$ cat src/rtl/cpu_param.sv
// cpu_param: parametrised multicycle CPU core with registered bus outputs,
// configurable RAM wait states and a hold/busy bus-borrow handshake.
//
// state    | meaning
// ---------+----------------------------------------------------------
// S_FETCH  | drive IP onto the bus and post-increment, or stall on hold
// S_FWAIT  | wait RAM_WAIT cycles for instruction data
// S_DECODE | latch instruction word from data_in
// S_EXEC   | ALU/branch write-back, ST strobe, or LD address phase
// S_MWAIT  | wait RAM_WAIT cycles for load data
// S_MEM    | write load data into rd
// S_HALTED | terminal until reset, bus frozen
module cpu_param #(
    parameter int                DATA_W       = 16,
    parameter int                RAM_WAIT     = 0,
    parameter logic [DATA_W-1:0] RESET_VECTOR = '0
) (
    input  logic              clk,
    input  logic              reset,
    input  logic              hold,
    output logic              busy,
    output logic [DATA_W-1:0] address,
    input  logic [DATA_W-1:0] data_in,
    output logic [DATA_W-1:0] data_out,
    output logic              write
);

    typedef enum logic [2:0] {
        S_FETCH,
        S_FWAIT,
        S_DECODE,
        S_EXEC,
        S_MWAIT,
        S_MEM,
        S_HALTED
    } state_t;

    localparam logic [1:0] WAIT_LOAD = (RAM_WAIT > 0) ? 2'(RAM_WAIT - 1) : 2'd0;

    localparam logic [3:0] OP_ADD  = 4'h1;
    localparam logic [3:0] OP_SUB  = 4'h2;
    localparam logic [3:0] OP_AND  = 4'h3;
    localparam logic [3:0] OP_OR   = 4'h4;
    localparam logic [3:0] OP_XOR  = 4'h5;
    localparam logic [3:0] OP_MOV  = 4'h6;
    localparam logic [3:0] OP_LDI  = 4'h7;
    localparam logic [3:0] OP_LD   = 4'h8;
    localparam logic [3:0] OP_ST   = 4'h9;
    localparam logic [3:0] OP_CMP  = 4'hA;
    localparam logic [3:0] OP_BR   = 4'hB;
    localparam logic [3:0] OP_HALT = 4'hF;

    state_t            state;
    state_t            state_next;
    logic [DATA_W-1:0] regs [0:7];
    logic [15:0]       ir;
    logic              flag_z;
    logic              flag_c;
    logic              flag_n;
    logic [1:0]        wait_cnt;

    logic [3:0]        op;
    logic [2:0]        rd_sel;
    logic [2:0]        rs_sel;
    logic [8:0]        imm9;
    logic [DATA_W-1:0] rd_val;
    logic [DATA_W-1:0] rs_val;
    logic [DATA_W:0]   sum_ext;
    logic [DATA_W-1:0] diff;
    logic [DATA_W-1:0] br_target;

    logic [DATA_W-1:0] alu_res;
    logic              alu_c;
    logic              alu_we;
    logic              flags_we;
    logic              br_taken;

    assign op        = ir[15:12];
    assign rd_sel    = ir[11:9];
    assign rs_sel    = ir[8:6];
    assign imm9      = ir[8:0];
    assign rd_val    = regs[rd_sel];
    assign rs_val    = regs[rs_sel];
    assign sum_ext   = {1'b0, rd_val} + {1'b0, rs_val};
    assign diff      = rd_val - rs_val;
    assign br_target = regs[7] + {{(DATA_W-9){imm9[8]}}, imm9};

    // ALU result, carry and write-enables for the instruction in EXEC
    always_comb begin
        alu_res  = '0;
        alu_c    = 1'b0;
        alu_we   = 1'b0;
        flags_we = 1'b0;
        case (op)
            OP_ADD: begin
                alu_res  = sum_ext[DATA_W-1:0];
                alu_c    = sum_ext[DATA_W];
                alu_we   = 1'b1;
                flags_we = 1'b1;
            end
            OP_SUB: begin
                alu_res  = diff;
                alu_c    = (rd_val < rs_val);
                alu_we   = 1'b1;
                flags_we = 1'b1;
            end
            OP_AND: begin
                alu_res  = rd_val & rs_val;
                alu_we   = 1'b1;
                flags_we = 1'b1;
            end
            OP_OR: begin
                alu_res  = rd_val | rs_val;
                alu_we   = 1'b1;
                flags_we = 1'b1;
            end
            OP_XOR: begin
                alu_res  = rd_val ^ rs_val;
                alu_we   = 1'b1;
                flags_we = 1'b1;
            end
            OP_MOV: begin
                alu_res = rs_val;
                alu_we  = 1'b1;
            end
            OP_LDI: begin
                alu_res = {{(DATA_W-9){1'b0}}, imm9};
                alu_we  = 1'b1;
            end
            OP_CMP: begin
                alu_res  = diff;
                alu_c    = (rd_val < rs_val);
                flags_we = 1'b1;
            end
            default: ;
        endcase
    end

    // branch condition evaluation; rd field carries the condition code
    always_comb begin
        br_taken = 1'b0;
        case (rd_sel)
            3'd0:    br_taken = 1'b1;
            3'd1:    br_taken = flag_z;
            3'd2:    br_taken = ~flag_z;
            3'd3:    br_taken = flag_c;
            3'd4:    br_taken = ~flag_c;
            3'd5:    br_taken = flag_n;
            default: br_taken = 1'b0;
        endcase
    end

    // state register
    always_ff @(posedge clk) begin
        if (reset) begin
            state <= S_FETCH;
        end else begin
            state <= state_next;
        end
    end

    // next-state logic
    always_comb begin
        state_next = state;
        case (state)
            S_FETCH: begin
                if (!hold) begin
                    state_next = (RAM_WAIT > 0) ? S_FWAIT : S_DECODE;
                end
            end
            S_FWAIT: begin
                if (wait_cnt == 2'd0) begin
                    state_next = S_DECODE;
                end
            end
            S_DECODE: state_next = S_EXEC;
            S_EXEC: begin
                if (op == OP_HALT) begin
                    state_next = S_HALTED;
                end else if (op == OP_LD) begin
                    state_next = (RAM_WAIT > 0) ? S_MWAIT : S_MEM;
                end else begin
                    state_next = S_FETCH;
                end
            end
            S_MWAIT: begin
                if (wait_cnt == 2'd0) begin
                    state_next = S_MEM;
                end
            end
            S_MEM:    state_next = S_FETCH;
            S_HALTED: state_next = S_HALTED;
            default:  state_next = S_FETCH;
        endcase
    end

    // datapath: register file, flags, wait counter and registered bus outputs
    always_ff @(posedge clk) begin
        if (reset) begin
            for (int i = 0; i < 7; i++) begin
                regs[i] <= '0;
            end
            regs[7]  <= RESET_VECTOR;
            ir       <= '0;
            flag_z   <= 1'b0;
            flag_c   <= 1'b0;
            flag_n   <= 1'b0;
            wait_cnt <= 2'd0;
            address  <= '0;
            data_out <= '0;
            write    <= 1'b0;
            busy     <= 1'b1;
        end else begin
            write <= 1'b0;
            case (state)
                S_FETCH: begin
                    if (hold) begin
                        busy <= 1'b1;
                    end else begin
                        busy     <= 1'b0;
                        address  <= regs[7];
                        regs[7]  <= regs[7] + DATA_W'(1);
                        wait_cnt <= WAIT_LOAD;
                    end
                end
                S_FWAIT, S_MWAIT: begin
                    if (wait_cnt != 2'd0) begin
                        wait_cnt <= wait_cnt - 2'd1;
                    end
                end
                S_DECODE: ir <= data_in[15:0];
                S_EXEC: begin
                    if (alu_we) begin
                        regs[rd_sel] <= alu_res;
                    end
                    if (flags_we) begin
                        flag_z <= (alu_res == '0);
                        flag_c <= alu_c;
                        flag_n <= alu_res[DATA_W-1];
                    end
                    if (op == OP_BR && br_taken) begin
                        regs[7] <= br_target;
                    end
                    if (op == OP_ST) begin
                        address  <= rs_val;
                        data_out <= rd_val;
                        write    <= 1'b1;
                    end
                    if (op == OP_LD) begin
                        address  <= rs_val;
                        wait_cnt <= WAIT_LOAD;
                    end
                    if (op == OP_HALT) begin
                        busy <= 1'b1;
                    end
                end
                S_MEM:    regs[rd_sel] <= data_in;
                S_HALTED: busy <= 1'b1;
                default: ;
            endcase
        end
    end

endmodule

$ cat config.mk
export PLATFORM = asap7
export DESIGN_NAME = cpu_param
export DESIGN_NICKNAME = d
export VERILOG_FILES = /design/src/rtl/cpu_param.sv
export SDC_FILE = /design/constraint.sdc
export NUM_CORES = 1
export LEC_CHECK = 0
export ABC_AREA = 1
export CAP_MARGIN = 5
export CORE_MARGIN = 1.5
export CORE_UTILIZATION = 40
export CORNER = WC
export CTS_BUF_LIST = BUFx16f_ASAP7_75t_R
export DETAILED_ROUTE_END_ITERATION = 16
export DONT_BUFFER_PORTS = 1
export GPL_ROUTABILITY_DRIVEN = 0
export GPL_TIMING_DRIVEN = 0
export PLACE_DENSITY = 0.62
export RECOVER_POWER = 50
export SYNTH_ARGS = -nofsm -noshare
export SYNTH_HDL_FRONTEND = slang
export SYNTH_SLANG_ARGS = --single-unit
export TNS_END_PERCENT = 10
$ cat constraint.sdc
# times in ps, capacitances in fF
create_clock -name clk -period 730 [get_ports clk]
set_input_delay 146 -clock clk [delete_from_list [all_inputs] [get_ports clk]]
set_output_delay 146 -clock clk [all_outputs]
set_load 1 [all_outputs]
# --- Word-level counts from Yosys, hierarchy flattened ---
# Memories as Yosys holds them, arrays and structs flattened. A register that Yosys moved wholly into a read port is not among the register bits.
# Cells that the tools add are included.
word_totals:
  n_memories: 1
  ramBits: 128
  wordCells: 127
  reg_bits: 58
op_classes:
  bitwise_logic: 9
  n_addsub: 5
  muxes: 50
  eq_ne: 30
  reduce_logical: 21
  n_lt_le_gt_ge: 1
mem_list:
  columns: ["memory", "words", "word_bits", "read_ports", "rd_ports_with_merged_regs", "wr", "line_no", "rtl"]
  rows:
  - ["regs", 8, 16, 3, 2, 8, "55", "logic [DATA_W-1:0] regs [0:7];"]
op_table:
  columns: ["op", "count"]
  rows:
  - ["16-bit two-way mux", 7]
  - ["16-bit case mux with 7 select lines", 1]
  - ["16-bit case mux with 2 select lines", 1]
  - ["3-bit two-way mux", 10]
  - ["1-bit two-way mux", 23]
  - ["4-bit == test, second input constant", 5]
  - ["3-bit case mux with 6 select lines", 1]
  - ["16-bit by 16-bit adder with 17-bit output", 1]
  - ["16-bit by 1-bit adder with 16-bit output, second input constant", 1]
  - ["16-bit adder", 1]
  - ["16-bit bitwise AND", 1]
  - ["4-bit by 3-bit == test with 1-bit output, second input constant", 4]
  - ["16-bit zero test", 1]
  - ["16-bit < comparator", 1]
  - ["16-bit bitwise OR", 1]
  - ["16-bit OR reduction", 1]
  - ["16-bit subtractor", 1]
  - ["16-bit bitwise XOR", 1]
  - ["3-bit == test, second input constant", 5]
  - ["3-bit by 2-bit == test with 1-bit output, second input constant", 4]
  - ["2-bit inequality test, second input constant", 6]
  - ["4-bit by 2-bit == test with 1-bit output, second input constant", 2]
  - ["7-bit OR reduction", 1]
  - ["3-bit by 1-bit == test with 1-bit output, second input constant", 2]
  - ["other kinds (20)", 34]

# --- Depth between registers and ports, before layout ---
# Gate-level depths: netlist of run 1.
logic_depth:
  word_depth: 10
  depth_mapped: 24

# --- Worst setup path before layout of run 1 ---
# OpenSTA, ideal clock, no wires.
synth_timing:
  path_kind: "reg-to-reg"
  from: "register with a tool-made name"
  to: "memory regs[3][14]"
  setup_slack_ps: -70.6
  arrival_time_ps: 770.0
  path_stages_with_launch: 22
  cell_sequence: "DFFHQNx1 > BUFx6f > BUFx6f > AOI21x1 > AOI21x1 > NAND2x1 > NAND2x2 > INVx1 > NAND2x1 > INVx1 > FAx1 > INVx1 > MAJx2 > OAI21x1 > AOI21x1 > NOR2x1 > OAI21x1 > AOI21x1 > NOR2x1 > AO21x1 > BUFx6f > OAI22x1"
synth_rtl:
  columns: ["item", "line_no"]
  rows:
  - ["to (decl)", "55"]

==> results.toml, run 1 <==
[run_status]
outcome = "finished, violations left"
violations = "negative setup slack"

[sta]
final_max_slew_viol_count = 0
min_period_ps = 840
fmax_mhz = 1190
worstMarginPinSlew_ps = 148
post-route-period-util = 1.15
slew_headroom = 0.538
tns_ps = -8331
fin_ws_ps = -110
setup_viol = 122
skew_ps = 11.7
finalHoldViolCount = 0
rsz0062_at_grt = "true"

[power]
peakVddDrop_v = 0.00222
p_leak_nw = 3250
power_density_nw_per_um2 = 4870

[cells_and_area]
layout_common_cells = "INVx1, AOI21x1, NOR2x1, DFFHQNx1, OAI21x1"
diodes = 0
final_common_cell = "INVx1"
area_growth_pct = 9.32
finalNetCount = 1978
utilization = 0.445
finalInstanceArea_um2 = 244
drive_gt1_frac = 0.255

[synth]
synth_flop_cell = "DFFHQNx1"
yosysSeqAreaShare = 0.251
syn-num-nets = 1902
synthCells = 1878
synth_top_area_share = 0.251
synth_area_um2 = 223
syn_area_per_cell_um2 = 0.119
ys_warn_count = 1
synth_area_leaders = "DFFHQNx1, AOI21x1, OAI21x1"
synthArstFlopShare = 0
synth_area_leader_cell = "DFFHQNx1"
synthDistinctLibCells = 44
ys_ff_latch = 192

[die]
rows = 86
initial_core_util = 0.408
pin_count = 53
die_area_um2 = 708
dieHeight_um = 26.6
coreArea_um2 = 547
die_w_um = 26.6

[critical_path]
worstSetupPathType = "flop to flop"
crit_arrival_ps = 918
worstPathRequired_ps = 808
start_kind = "flop"
cp-end-kind = "flop"
r2r_end = "flag_z"
r2r_slack_ps = -110
critPathMaxFanout = 5
r2r_cells = 24

[global_routing]
grt_pass1_vias = 15300
grt_pass1_wl_mm = 9.56
grt_max_degree = 19
overflow = 0
track_usage = 0.113

[route]
firstDrtPassIters = 4
initialDrtViolationCount = 320
wl_per_cell_um = 3.16
m2Wirelength_mm = 2.44
vias = 17700
wl_m3_mm = 3.40
viasPerCell = 8.29
m4_length_um = 730
ant_nets = 0
drc = 0
routed_wl_mm = 6.77

[hold_path]
hold_end = "ir[1]"
hold_path_class = "input pin to flop"
min-delay-start = "data_in[1]"
hold_depth = 1

[clock_network]
htree_levels = 4
clk_pin_slew_ps = 21
cts_buffers = 17
cts_tree = "done"
cts.path.max_buffers = 2
insertion_delay_ps = 93
cts_sinks = 192
cts_root_buf = "BUFx16f"

[run]
cap_violations = 0

[placed_design]
io_buffers = 0
placed_area_um2 = 228
dp_slack_ps = -171
dp_hpwl_mm = 5.24
[routing by layer]
metal | vias to the layer above | global-route usage | share of wire
M5 | 12 | 0.0255 | 0.028
M1 | 6455 | - | -
M2 | 9890 | 0.254 | 0.36
M6 | 2 | 0.000175 | 0.00059
M7 | - | 0.00111 | 0.0012
M4 | 165 | 0.0293 | 0.11
M3 | 1216 | 0.239 | 0.50
[kinds of logic after synthesis]
| kind of cell | synth area share |
|---|---|
| AOI/OAI and AO/OA | 0.389 |
| xor gates and xnor gates | 0.0289 |
| adders and majority gates | 0.00694 |
| buffers and inverters | 0.107 |
| DFF | 0.251 |
| and+or+nand+nor | 0.217 |
[worst max path at each step]
stage | start | to | depth (start not counted) | slack (ps)
after floorplan | flop | regs[2][6] | 20 | -44
after global placement | flop | regs[4][6] | 20 | -175
after detailed placement | flop | regs[6][6] | 20 | -171
after CTS | flop | regs[6][14] | 23 | -95
after global routing | flop | flag_z | 24 | -137
final | flop | flag_z | 24 | -110
[flip-flops by register name, indices dropped and copies added (netlist names), named ones only]
name	flops
flag_c	1
busy	1
data_out	16
flag_n	1
flag_z	1
address	16
wait_cnt	2
regs	128
ir	16
write	1
state	3
[critical path: stages (launching register included)]
cell,delay [ps]
DFFHQNx2,109
BUFx6f,44
BUFx12f,28
BUFx12f,26
BUFx12f,27
OAI21x1,26
NAND2x2,27
NAND2x2,33
INVx2,18
NAND2x1,21
INVx1,25
FAx1,52
INVx1,31
MAJx2,46
OAI21x1,36
BUFx3,39
NAND3x1,15
AOI21x1,22
OAI21x1,24
NAND2x1,43
NOR2x1,30
NAND3x1,31
NOR2x1,21
NAND2x1,27
AOI21x1,19
[timing repair]
action,CTS,global route
pin swaps,26,58
hold buffers,0,0
setup endpoints to repair,122,124
gates cloned,0,1
setup buffers,26,31
resized for setup,35,32
[metrics by stage]
stage	power, mW	hold slack (ps)	cells
floorplan	0.784	74.8	1878
global placement	0.872	77.6	2050
detailed placement	0.875	77.8	2050
CTS	1.15	63.2	2107
global route	1.21	61.5	2139
finish	1.18	66.8	2139
[cells in the mapped netlist (17+ instances only)]
| library cell | instances |
|---|---|
| NAND2x1 | 128 |
| XNOR2x2 | 18 |
| NOR2x1 | 219 |
| OAI22x1 | 94 |
| OA21x2 | 89 |
| AO21x1 | 111 |
| OR3x1 | 23 |
| AND2x2 | 72 |
| BUFx6f | 17 |
| BUFx2 | 64 |
| AO32x1 | 17 |
| DFFHQNx1 | 192 |
| XOR2x2 | 21 |
| INVx1 | 233 |
| AOI21x1 | 205 |
| OAI21x1 | 183 |
| AND3x1 | 36 |
[report_power, final]
group,total (mW),switching (mW),internal [mW]
logic,0.637,0.391,0.244
registers,0.290,0.0122,0.277
clock network,0.258,0.116,0.142
total,1.18,0.519,0.663
[layout make-up]
cell class / instances / area, um2
clock buffer: 18 / 5.77
timing repair buffer: 58 / 5.28
inverter: 247 / 11.4
sequential: 192 / 56.0
buffer: 114 / 13.0
multi-input combinational: 1324 / 145
fill: 2665 / 303
tap: 172 / 5.02
clock inverter: 14 / 2.49
(Power assumes the default switching activity.)
==> inputs of run 2 (changes only) <==
Settings changed: PLACE_DENSITY 0.62 to default, PLACE_DENSITY_LB_ADDON from default to 0.3.
==> run 2 against run 1 <==
- the flow still finishes with violations (negative setup slack)
- critical endpoint unchanged
- flip-flop and latch count unchanged
- largest power group unchanged
- register-to-register slack gained 25 ps
- non-clock buffer count increased by 30
==> results.toml, run 2 (same netlist as run 1, synthesis figures left out) <==
[die]
initial_core_util = 0.408
rows = 86
die_w_um = 26.6
coreArea_um2 = 547
dieHeight_um = 26.6
pin_count = 53
die_area_um2 = 708

[placed_design]
dp_slack_ps = -169
dp_hpwl_mm = 5.21
io_buffers = 0
dp_cells = 2050

[critical_path]
worstSetupPathType = "flop to flop"
crit_arrival_ps = 891
r2r_slack_ps = -84
cp-end-kind = "flop"
r2r_end = "flag_z"
start_kind = "flop"
r2r_cells = 24
critPathMaxFanout = 10
endpoint = "flag_z"
worstPathRequired_ps = 807

[sta]
setup_viol = 111
slew_headroom = 0.336
worstMarginPinSlew_ps = 213
min_period_ps = 814
rsz0062_at_grt = "true"
fmax_mhz = 1230
post-route-period-util = 1.12
fin_ws_ps = -84.3
skew_ps = 8.70
hold_ws_ps = 68.4
finalHoldViolCount = 0
final_max_slew_viol_count = 0

[cells_and_area]
diodes = 0
layout_common_cells = "INVx1, AOI21x1, NOR2x1, DFFHQNx1, OAI21x1"
area_growth_pct = 10.7
fin_cells = 2169
n_fill_cell = 2739
largest_reg_flops = 128
finalNetCount = 2008
drive_gt1_frac = 0.271
final_common_cell = "INVx1"
regMostFlops = "regs"

[run_status]
violations = "negative setup slack"
outcome = "finished, violations left"

[run]
cap_violations = 0

[route]
m4_length_um = 744
initialDrtViolationCount = 344
ant_nets = 0
firstDrtPassIters = 4
wl_per_cell_um = 3.09
viasPerCell = 8.21
vias = 17800
drc = 0
m2Wirelength_mm = 2.39
routed_wl_mm = 6.71
wl_m3_mm = 3.43

[clock_network]
cts.path.max_buffers = 2
cts_sinks = 192
cts_root_buf = "BUFx16f"
cts_buffers = 17
clk_pin_slew_ps = 22
cts_tree = "done"
hold_buffers = 0
insertion_delay_ps = 90
htree_levels = 4

[global_routing]
overflow = 0
track_usage = 0.114
grt_pass1_vias = 15400
grt_max_degree = 19
grt_pass1_wl_mm = 9.63

[power]
finalPower_mw = 1.21
p_leak_nw = 3340
power_density_nw_per_um2 = 4890
peakVddDrop_v = 0.00228

[hold_path]
hold_path_class = "input pin to flop"
[run 2: timing repair]
item	CTS	global route
endpoints found under the setup margin	121	123
pin swaps	76	41
cloned	0	0
gates resized for setup	65	7
setup buffers	69	21
[run 2: final cells by class]
class | instances | area [um2] | area share
Clock inverter | 13 | 2.30 | 0.00934
Multi-Input combinational cell | 1324 | 145 | 0.587
Buffer | 112 | 13.1 | 0.0532
Clock buffer | 19 | 6.09 | 0.0247
Tap cell | 172 | 5.02 | 0.0203
Timing Repair Buffer | 90 | 7.79 | 0.0316
Inverter | 247 | 11.4 | 0.0464
Sequential cell | 192 | 56.0 | 0.227
[run 2: per-stage QoR]
step,instance area [um2],util,setup TNS (ps)
final,247,0.451,-5379
after CTS,245,0.448,-3855
after global routing,247,0.451,-7788
after detailed placement,228,0.417,-10481
after floorplan,223,-,-1165
after global placement,228,0.417,-10523
[run 2: layer usage]
metal | global-route usage | up-vias | part of all wire
M1 | - | 6515 | -
M2 | 0.250 | 9999 | 0.36
M3 | 0.242 | 1171 | 0.51
M4 | 0.0333 | 128 | 0.11
M5 | 0.0238 | 0 | 0.023
M6 | 0 | 0 | 0
M7 | 0 | - | 0
[run 2: critical path, cell delays in order (launching register included)]
cell,delay [ps]
DFFHQNx1,83
BUFx6f,34
BUFx3,42
INVx5,32
AOI21x1,30
AOI21x1,27
NAND2x2,36
NAND2x2,24
INVx2,21
NAND2x2,16
INVx2,16
FAx1,69
AOI221x1,50
OAI21x1,21
AOI221x1,27
NAND2x1,39
NOR2x1,26
NAND2x1,25
NOR2x1,20
NAND2x1,27
NOR2x1,26
NAND3x1,25
NOR2x1,22
NAND2x1,31
AOI21x1,23
[run 2: how the worst min path moves through the flow]
stage	start	endpoint	slack (ps)	cells after the start
5_1_grt	data_in[5]	ir[5]	62	1
2_1_floorplan	regs[3][12]	regs[3][12]	75	1
3_3_place_gp	regs[3][7]	regs[3][7]	77	1
3_5_place_dp	regs[3][7]	regs[3][7]	78	1
4_1_cts	data_in[5]	ir[5]	63	1
6_report	data_in[5]	ir[5]	68	1
[run 2: where the power goes]
part	internal, mW	total [mW]	switching, mW
combinational	0.257	0.653	0.393
sequential	0.277	0.290	0.0126
clock	0.149	0.262	0.114
==> inputs of run 3 (changes only) <==
Settings changed: SKIP_CTS_REPAIR_TIMING from default to 1.
==> run 3 against run 2 <==
- the flow still finishes with violations (negative setup slack)
- critical path type unchanged
- total power shrank 2.8%
- cell count shrank 1.9%
- setup slack lost 43 ps
- sequential share of layout area grew 0.47 points
- flip-flop and latch count is the same
- register-to-register slack lost 43 ps
- clock-buffer cell count is the same
- core utilization shrank 0.91 points
==> results.toml, run 3 (same netlist as run 1, synthesis figures left out) <==
[cells_and_area]
largest_reg_flops = 128
final_common_cell = "INVx1"
regMostFlops = "regs"
layout_common_cells = "INVx1, NOR2x1, AOI21x1, DFFHQNx1, OAI21x1"
area_growth_pct = 8.44
drive_gt1_frac = 0.244
finalNetCount = 1967
diodes = 0
n_fill_cell = 2782

[die]
die_w_um = 26.6
coreArea_um2 = 547
initial_core_util = 0.408
die_area_um2 = 708
dieHeight_um = 26.6
pin_count = 53
rows = 86

[critical_path]
worstSetupPathType = "flop to flop"
worstPathRequired_ps = 797
crit_arrival_ps = 925
cpMaxStageDelayCell = "DFFHQNx2"
critPathMaxFanout = 6
cp-end-kind = "flop"
cp_top_family = "buffers and inverters"
cp_slowest_stage_delay_ps = 130
crit_buf_inv = 8
start_kind = "flop"
path_cells = "BUFx12f > BUFx12f > BUFx12f > OAI21x1 > NAND2x2 > NAND2x2 > INVx2 > NAND2x1 > INVx1 > FAx1 > INVx1 > MAJx2 > OAI21x1 > AOI21x1 > BUFx3 > AOI21x1 > AOI21x1 > NAND2x1 > AO21x2 > BUFx3 > AO22x1"

[clock_network]
cts_root_buf = "BUFx16f"
cts_tree = "done"
cts_sinks = 192
cts_buffers = 17
insertion_delay_ps = 90
htree_levels = 4
cts.path.max_buffers = 2
clk_pin_slew_ps = 20

[sta]
min_period_ps = 858
post-route-period-util = 1.18
rsz0062_at_grt = "true"
final_max_slew_viol_count = 0
worstMarginPinSlew_ps = 212
fin_ws_ps = -128
slew_headroom = 0.338
finalHoldViolCount = 0
tns_ps = -9347
setup_viol = 121
fmax_mhz = 1170
skew_ps = 8.79

[route]
wl_per_cell_um = 3.11
viasPerCell = 8.21
drc = 0
ant_nets = 0
initialDrtViolationCount = 324
vias = 17500
firstDrtPassIters = 4
routed_wl_mm = 6.61

[global_routing]
m3_usage = 0.236
overflow = 0
grt_pass1_vias = 15100
use_m4 = 0.0325
use_m2 = 0.247
grt-busiest-layer = "M2"
track_usage = 0.112
grt_pass1_wl_mm = 9.46
grt_max_degree = 19

[placed_design]
io_buffers = 0
dp_hpwl_mm = 5.21
dp_slack_ps = -169

[power]
peakVddDrop_v = 0.00234
netSwitchingFraction = 0.434
switching_power_uw = 508
power_density_nw_per_um2 = 4850
finalPower_mw = 1.17
p_leak_nw = 3200
power_frac_seq = 0.248
p_clk_frac = 0.224
power.internal_uw = 660
combPwrFrac = 0.528

[run_status]
outcome = "finished, violations left"
violations = "negative setup slack"

[hold_path]
hold_path_class = "input pin to flop"

[run]
cap_violations = 0
-- run 3: stage by stage --
stage	std cells	hold WS, ps	util	cell area, um2
2_1_floorplan	1878	74.8	-	223
3_3_place_gp	2050	77.4	0.417	228
3_5_place_dp	2050	78.1	0.417	228
4_1_cts	2082	63.1	0.432	236
5_1_grt	2128	62.3	0.442	242
6_report	2128	67.9	0.442	242
-- run 3: path summary, 6_finish.rpt --
check	startpoint	end	slack, ps	cells past startpoint
max	flop	regs[5][6]	-128	21
min	data_in[13]	ir[13]	68	1
max reg2reg	flop	regs[5][6]	-128	21
min reg2reg	regs[3][10]	regs[3][10]	78	1
-- run 3: power by group through the flow --
stage	clock [mW]	sequential (mW)	combinational (mW)
after floorplan	0	0.296	0.488
after global placement	0	0.298	0.574
after detailed placement	0	0.298	0.576
after CTS	0.264	0.290	0.578
after global routing	0.273	0.291	0.638
final	0.262	0.290	0.619
-- run 3: layout make-up --
| class | instances | area (um2) | area share |
|---|---|---|---|
| Multi-Input combinational cell | 1324 | 144 | 0.596 |
| Sequential cell | 192 | 56.0 | 0.232 |
| Buffer | 112 | 12.8 | 0.0528 |
| Inverter | 247 | 11.3 | 0.0467 |
| Clock buffer | 19 | 6.09 | 0.0252 |
| Tap cell | 172 | 5.02 | 0.0208 |
| Timing Repair Buffer | 49 | 4.11 | 0.0170 |
| Clock inverter | 13 | 2.30 | 0.00954 |
-- run 3: routing by layer --
metal | part of all wire | up-vias | routed length [um]
M1 | - | 6433 | -
M2 | 0.36 | 9758 | 2390
M3 | 0.51 | 1151 | 3350
M4 | 0.11 | 133 | 699
M5 | 0.025 | 2 | 166
M6 | 0.00015 | 0 | 1
M7 | 0 | - | 0
-- run 3: worst reg2reg max path, stage by stage, from the launching register on --
cell      delay (ps)
DFFHQNx2         130
BUFx12f           50
BUFx12f           29
BUFx12f           28
OAI21x1           28
NAND2x2           28
NAND2x2           31
INVx2             17
NAND2x1           20
INVx1             22
FAx1              51
INVx1             43
MAJx2             50
OAI21x1           35
AOI21x1           32
BUFx3             36
AOI21x1           19
AOI21x1           24
NAND2x1           37
AO21x2            55
BUFx3             41
AO22x1            33
